<file path="src/rtl/spi_fpga_master_slave.sv">
// spi_fpga_master_slave: independent SPI master and SPI slave engines on one clock
module spi_fpga_master_slave #(
  parameter int BIT_PER_SECOND                    = 12500000,
  parameter int CLOCK_FREQUENCY                   = 50000000,
  parameter int PACK_LENGTH                       = 8,
  parameter bit CPOL                              = 1'b0,
  parameter bit CPHA                              = 1'b0,
  parameter bit MASTER_PACK_BIT_SEQUENCE_TRANSMIT = 1'b0,
  parameter bit MASTER_PACK_BIT_SEQUENCE_RECEIVE  = 1'b0,
  parameter bit SLAVE_PACK_BIT_SEQUENCE_TRANSMIT  = 1'b0,
  parameter bit SLAVE_PACK_BIT_SEQUENCE_RECEIVE   = 1'b0
) (
  input  logic                   IN_CLOCK,
  input  logic                   IN_RESET_N,
  input  logic                   IN_LAUNCH,
  input  logic [PACK_LENGTH-1:0] IN_MASTER_DATA,
  input  logic                   IN_MISO,
  output logic                   OUT_MOSI,
  output logic                   OUT_CS,
  output logic                   OUT_SCLK,
  output logic [PACK_LENGTH-1:0] OUT_MASTER_RECEIVE_DATA,
  output logic                   OUT_MASTER_ACTION_DONE,
  input  logic [PACK_LENGTH-1:0] IN_SLAVE_TRANSMIT_DATA,
  input  logic                   IN_SLAVE_MOSI,
  input  logic                   IN_SLAVE_CS,
  input  logic                   IN_SLAVE_SCLK,
  output logic                   OUT_SLAVE_MISO,
  output logic [PACK_LENGTH-1:0] OUT_SLAVE_RECEIVE_DATA,
  output logic                   OUT_SLAVE_DONE
);
  localparam int HALF = CLOCK_FREQUENCY / (2 * BIT_PER_SECOND);
  localparam int HW = $clog2(HALF);
  localparam int BW = $clog2(PACK_LENGTH);
  localparam int EW = BW + 1;
  localparam int SW = $clog2(PACK_LENGTH + 1);
  localparam logic [HW-1:0] HMAX = HW'(HALF - 1);
  localparam logic [EW-1:0] EMAX = EW'(2 * PACK_LENGTH - 1);
  localparam logic [SW-1:0] SFULL = SW'(PACK_LENGTH);
  localparam logic [BW-1:0] LAST = BW'(PACK_LENGTH - 1);
  localparam logic [2:0] IDLE = 3'd0, SETUP = 3'd1, SHIFT = 3'd2, HOLD = 3'd3, DONE = 3'd4;

  function automatic logic [BW-1:0] ix(input logic msb, input logic [BW-1:0] n);
    return msb ? LAST - n : n;
  endfunction

  logic [2:0] st_q, st_d;
  logic [HW-1:0] hc_q, hc_d;
  logic [EW-1:0] ec_q, ec_d;
  logic [PACK_LENGTH-1:0] tx_q, tx_d, rx_q, rx_d, mrx_q, mrx_d;
  logic cs_q, cs_d, sclk_q, sclk_d, mosi_q, mosi_d, mdone_q, mdone_d, launch_q;
  logic [BW-1:0] bn, bn1;

  assign bn = ec_q[EW-1:1];
  assign bn1 = bn + BW'(1);

  // master sequencing: each phase lasts HALF clocks, SHIFT toggles SCLK at phase end
  always_comb begin
    st_d = st_q;
    hc_d = hc_q;
    ec_d = ec_q;
    tx_d = tx_q;
    rx_d = rx_q;
    mrx_d = mrx_q;
    cs_d = cs_q;
    sclk_d = sclk_q;
    mosi_d = mosi_q;
    mdone_d = 1'b0;
    if (st_q == IDLE) begin
      if (IN_LAUNCH && !launch_q) begin
        st_d = SETUP;
        hc_d = '0;
        ec_d = '0;
        tx_d = IN_MASTER_DATA;
        cs_d = 1'b0;
        mosi_d = CPHA ? 1'b0 : IN_MASTER_DATA[ix(MASTER_PACK_BIT_SEQUENCE_TRANSMIT, BW'(0))];
      end
    end else if (st_q == DONE) st_d = IDLE;
    else if (hc_q != HMAX) hc_d = hc_q + HW'(1);
    else begin
      hc_d = '0;
      if (st_q == SETUP) st_d = SHIFT;
      else if (st_q == HOLD) begin
        st_d = DONE;
        cs_d = 1'b1;
        mosi_d = 1'b0;
        mrx_d = rx_q;
        mdone_d = 1'b1;
      end else begin
        sclk_d = ~sclk_q;
        ec_d = ec_q + EW'(1);
        if (ec_q == EMAX) st_d = HOLD;
        if (ec_q[0] == CPHA) rx_d[ix(MASTER_PACK_BIT_SEQUENCE_RECEIVE, bn)] = IN_MISO;
        else if (CPHA) mosi_d = tx_q[ix(MASTER_PACK_BIT_SEQUENCE_TRANSMIT, bn)];
        else if (ec_q != EMAX) mosi_d = tx_q[ix(MASTER_PACK_BIT_SEQUENCE_TRANSMIT, bn1)];
      end
    end
  end

  // master state and pin registers
  always_ff @(posedge IN_CLOCK or negedge IN_RESET_N) begin
    if (!IN_RESET_N) begin
      st_q <= IDLE;
      hc_q <= '0;
      ec_q <= '0;
      tx_q <= '0;
      rx_q <= '0;
      mrx_q <= '0;
      cs_q <= 1'b1;
      sclk_q <= CPOL;
      mosi_q <= 1'b0;
      mdone_q <= 1'b0;
      launch_q <= 1'b0;
    end else begin
      st_q <= st_d;
      hc_q <= hc_d;
      ec_q <= ec_d;
      tx_q <= tx_d;
      rx_q <= rx_d;
      mrx_q <= mrx_d;
      cs_q <= cs_d;
      sclk_q <= sclk_d;
      mosi_q <= mosi_d;
      mdone_q <= mdone_d;
      launch_q <= IN_LAUNCH;
    end
  end

  assign OUT_CS = cs_q;
  assign OUT_SCLK = sclk_q;
  assign OUT_MOSI = mosi_q;
  assign OUT_MASTER_RECEIVE_DATA = mrx_q;
  assign OUT_MASTER_ACTION_DONE = mdone_q;

  logic scs_q, ssclk_q, miso_q, miso_d, sdone_q, sdone_d;
  logic [SW-1:0] sc_q, sc_d;
  logic [PACK_LENGTH-1:0] stx_q, stx_d, srx_q, srx_d, sdat_q, sdat_d;
  logic s_lead, s_trail, s_samp, s_drv;

  assign s_lead = (ssclk_q == CPOL) && (IN_SLAVE_SCLK != CPOL);
  assign s_trail = (ssclk_q != CPOL) && (IN_SLAVE_SCLK == CPOL);
  assign s_samp = CPHA ? s_trail : s_lead;
  assign s_drv = CPHA ? s_lead : s_trail;

  // slave: CS high idles, CS fall preloads, then sample/drive on detected SCLK edges
  always_comb begin
    sc_d = sc_q;
    stx_d = stx_q;
    srx_d = srx_q;
    sdat_d = sdat_q;
    miso_d = miso_q;
    sdone_d = 1'b0;
    if (IN_SLAVE_CS) begin
      miso_d = 1'b0;
      sc_d = '0;
    end else if (scs_q) begin
      stx_d = IN_SLAVE_TRANSMIT_DATA;
      sc_d = '0;
      miso_d = CPHA ? 1'b0 : IN_SLAVE_TRANSMIT_DATA[ix(SLAVE_PACK_BIT_SEQUENCE_TRANSMIT, BW'(0))];
    end else if (sc_q != SFULL) begin
      if (s_samp) begin
        srx_d[ix(SLAVE_PACK_BIT_SEQUENCE_RECEIVE, sc_q[BW-1:0])] = IN_SLAVE_MOSI;
        sc_d = sc_q + SW'(1);
        if (sc_d == SFULL) begin
          sdat_d = srx_d;
          sdone_d = 1'b1;
        end
      end else if (s_drv) miso_d = stx_q[ix(SLAVE_PACK_BIT_SEQUENCE_TRANSMIT, sc_q[BW-1:0])];
    end
  end

  // slave registers, including the previous-level copies of the SCLK and CS pins
  always_ff @(posedge IN_CLOCK or negedge IN_RESET_N) begin
    if (!IN_RESET_N) begin
      scs_q <= 1'b1;
      ssclk_q <= CPOL;
      sc_q <= '0;
      stx_q <= '0;
      srx_q <= '0;
      sdat_q <= '0;
      miso_q <= 1'b0;
      sdone_q <= 1'b0;
    end else begin
      scs_q <= IN_SLAVE_CS;
      ssclk_q <= IN_SLAVE_SCLK;
      sc_q <= sc_d;
      stx_q <= stx_d;
      srx_q <= srx_d;
      sdat_q <= sdat_d;
      miso_q <= miso_d;
      sdone_q <= sdone_d;
    end
  end

  assign OUT_SLAVE_MISO = miso_q;
  assign OUT_SLAVE_RECEIVE_DATA = sdat_q;
  assign OUT_SLAVE_DONE = sdone_q;
endmodule

</file>
<file path="config.mk">
export PLATFORM = ihp-sg13g2
export DESIGN_NAME = spi_fpga_master_slave
export DESIGN_NICKNAME = d
export VERILOG_FILES = /design/src/rtl/spi_fpga_master_slave.sv
export SDC_FILE = /design/constraint.sdc
export NUM_CORES = 1
export LEC_CHECK = 0
export ABC_AREA = 0
export BUFFER_PORTS_ARGS = -buffer_cell sg13g2_buf_2
export CORE_AREA = 35 35 174 122
export DETAILED_ROUTE_END_ITERATION = 8
export DIE_AREA = 0 0 209 157
export PLACE_DENSITY = 0.76
export SKIP_CTS_REPAIR_TIMING = 1
export SLEW_MARGIN = 10
export SYNTH_ARGS = -nofsm -noshare
export SYNTH_HDL_FRONTEND = slang
export SYNTH_SLANG_ARGS = --single-unit
</file>
<file path="constraint.sdc">
create_clock -name IN_CLOCK -period 1 [get_ports IN_CLOCK]
set_clock_uncertainty 0.1 [all_clocks]
set_input_delay 0 -clock IN_CLOCK [delete_from_list [all_inputs] [get_ports IN_CLOCK]]
set_output_delay 0 -clock IN_CLOCK [all_outputs]
set_load 0.03 [all_outputs]
</file>
==> reports/qor.json <==
{
  "sta": {
    "layout_worst_path_cycle_share": 1.10,
    "hold_viol": 8,
    "setup-tns-final_ns": -2.42,
    "period_needed_ns": 1.10,
    "relSlewSlack": 0.918,
    "achievable-frequency_ghz": 0.909,
    "grt_setup_unrepaired": "yes",
    "fin_ws_ns": -0.0996,
    "hold_slack_ns": -0.137,
    "pin_slew_with_the_least_headroom_to_its_limit_ns": 0.205,
    "fanout_violations": 1,
    "maxSlewViolCount": 0,
    "setup_viol_count_final": 43
  },
  "floorplanning": {
    "tapcell.inserted": 0,
    "die_footprint_mm2": 0.0328,
    "die-height_um": 157,
    "core_area_mm2": 0.0115,
    "core.rowCount": 22,
    "initial_util": 0.500,
    "io_pins": 45,
    "die_width_um": 209
  },
  "synthesis": {
    "synthesis.nets": 300,
    "post_synth_mux_area_share": 0.176,
    "yosys_warnings": 1,
    "synth_top_flop_cell": "sg13g2_dfrbpq_1",
    "yosysMostFrequentCell": "sg13g2_dfrbpq_1",
    "synthesis.area_mm2": 0.00577,
    "share_of_synthesized_cell_area_in_and_or_nand_and_nor_gates": 0.138,
    "synthDistinctLibCells": 30,
    "seq_area_frac_synth": 0.577,
    "synth-xor-area-share": 0.0126,
    "ys_ff_latch": 68,
    "synth_top_cells_by_area": "sg13g2_dfrbpq_1 (58%), sg13g2_mux2_1 (18%), sg13g2_nand2_1 (2.4%)",
    "synthDominantAreaCellType": "sg13g2_dfrbpq_1",
    "synth.top_cell.area_share": 0.577,
    "post_synthesis_cell_count": 277,
    "synth.avg_cell_area_um2": 20.8,
    "synth_top_cells_by_count": "sg13g2_dfrbpq_1 (68), sg13g2_mux2_1 (56), sg13g2_nand2_1 (19), sg13g2_nor2_1 (19)",
    "synth_comb_area_leader": "multiplexers",
    "synth_compound_area_frac": 0.0584
  },
  "pwr": {
    "switching_share": 0.221,
    "clockPowerShare": 0.329,
    "power.internal_mw": 8.05,
    "p_per_area_mw_per_mm2": 1260,
    "switchingPower_mw": 2.28,
    "power.total_mw": 10.3,
    "p_seq_frac": 0.465,
    "pwr-share-comb": 0.206,
    "peakVddDrop_mv": 30.5,
    "leakage_nw": 284
  },
  "setup_path": {
    "timing_worst_setup_path_type": "in2reg",
    "critical_path.endpoint_type": "flip-flop",
    "crit_path_start_kind": "input port",
    "worst_ep_arrival_time_ns": 1.17,
    "cp.required_ns": 1.07,
    "timing.critical_path.fanout_max": 8
  },
  "global_routing": {
    "largest_net_degree_at_the_start_of_global_routing": 17,
    "initial_antenna_violation_count": 0,
    "grt_pass1_wl_um": 17000,
    "overflow": 0,
    "grt_util_overall": 0.0457,
    "grt_pass1_vias": 2595
  },
  "layout": {
    "insertedDiodeCount": 0,
    "layout-area-overhead-vs-synth_pct": 42.3,
    "post_route_cells_drive_above_1_share": 0.316,
    "design.final.nets": 463
  },
  "clocking": {
    "clock_slew_at_reported_path_ffs_ns": 0.03,
    "number_of_buffers_added_by_the_clock_tree_synthesis_step": 17,
    "root_buffer_cell": "sg13g2_buf_8",
    "max-clock-path-buffers": 2,
    "cts_num_sinks": 68,
    "tritoncts": "done",
    "cts_htree_levels": 4,
    "clock_latency_ns": 0.29
  },
  "route": {
    "wl_metal3_um": 5510,
    "vias": 2567,
    "drt-metal2-wl_um": 5920,
    "routed-wl-metal4_um": 332,
    "highest_layer": "Metal5",
    "drc_errors": 0,
    "ant_nets": 0,
    "wirelength_um": 11800,
    "firstDrtPassIters": 4,
    "vias_per_cell": 5.70,
    "drt_iter0_drc": 158,
    "wl_per_cell_um": 26.2
  },
  "placement": {
    "dpl.hpwl_um": 8490,
    "finalWeightedCongestion": 0.491,
    "port-buffer-count": 44
  },
  "run_status": {
    "outcome": "finished, violations left",
    "failed_checks": "negative hold slack, max-fanout violations, negative setup slack"
  },
  "hold_path": {
    "min-delay-path-class": "in2reg"
  },
  "run": {
    "timing.max_cap.violations": 0
  }
}
[cell type report]
class                   instances  area [um2]
clock buffers                  17         749
repair buffers                156        1590
inverters                      11        65.3
multi-input cells             186        2390
clock inverters                12        65.3
fillers                       487        3320
flip-flops and latches         68        3350
[critical path, cell delays in order]
cell and delay, ns:
sg13g2_buf_2 0.05, sg13g2_dlygate4sd3_1 0.38, sg13g2_nor2b_2 0.13, sg13g2_nand3_1 0.12, sg13g2_or2_1 0.14, sg13g2_nor2_2 0.08, sg13g2_buf_8 0.10, sg13g2_mux2_1 0.16
[placed cells by master, fill, tap and decap left out, drive strengths merged]
cell type,n
buf,151
dfrbpq,68
mux2,56
inv,23
dlygate4sd3,22
nand2,21
nor2,21
o21ai,12
a21oi,12
nor3,11
nand3,10
nor2b,7
nand2b,6
a22oi,6
nand4,3
and2,3
xor2,3
or2,2
xnor2,2
a21o,2
a221oi,2
or3,2
nor4,2
and3,2
and4,1
[routing by layer]
metal,up-vias,global-route usage
Metal4,2,0
Metal3,61,0.0807
Metal2,1148,0.105
Metal5,-,0
Metal1,1356,-
[worst paths after layout]
check                               from                          to  slack [ns]  cells after the start
max reg2reg                      st_q[0]  OUT_MASTER_RECEIVE_DATA[5]       -0.08                      7
min in group asynchronous     IN_RESET_N   OUT_SLAVE_RECEIVE_DATA[4]        0.20                      2
min reg2reg                     OUT_SCLK                    OUT_SCLK        0.18                      1
max in group asynchronous     IN_RESET_N                     rx_q[1]        0.24                      4
max                        IN_SLAVE_SCLK   OUT_SLAVE_RECEIVE_DATA[6]        -0.1                      8
min                              IN_MISO                     rx_q[3]       -0.14                      2
[sequential cells by signal (all words and copies together), names as in the netlist, 3 cells and up]
name / count
st_q: 3
stx_q: 8
srx_q: 7
OUT_SLAVE_RECEIVE_DATA: 8
ec_q: 4
OUT_MASTER_RECEIVE_DATA: 8
rx_q: 8
tx_q: 8
sc_q: 4
[cells by family (layout without fill, tap and decap cells)]
logic type | after synthesis | count (layout)
AO/OA/AOI/OAI | 34 | 34
XOR/XNOR | 5 | 5
buffers and inverters | 23 | 196
flip-flops | 68 | 68
multiplexers | 56 | 56
AND/OR/NAND/NOR | 91 | 91
[stage by stage]
step / cell area (um2) / setup WS, ns / util / std cells
after global routing: 8220 / -0.141 / 0.712 / 450
after detailed placement: 6770 / -0.115 / 0.587 / 388
final: 8220 / -0.0996 / 0.712 / 450
after CTS: 7580 / -0.0915 / 0.657 / 417
after global placement: 6770 / -0.0546 / 0.587 / 388
after floorplan: 5830 / -0.0738 / - / 277
[power groups by stage]
stage / sequential [mW] / combinational (mW) / clock (mW)
6_report: 4.80 / 2.13 / 3.41
5_1_grt: 4.86 / 2.31 / 3.57
4_1_cts: 4.78 / 1.91 / 3.44
3_5_place_dp: 4.80 / 1.89 / 0
3_3_place_gp: 4.78 / 1.85 / 0
2_1_floorplan: 4.92 / 1.06 / 0
(Power assumes the default switching activity.)
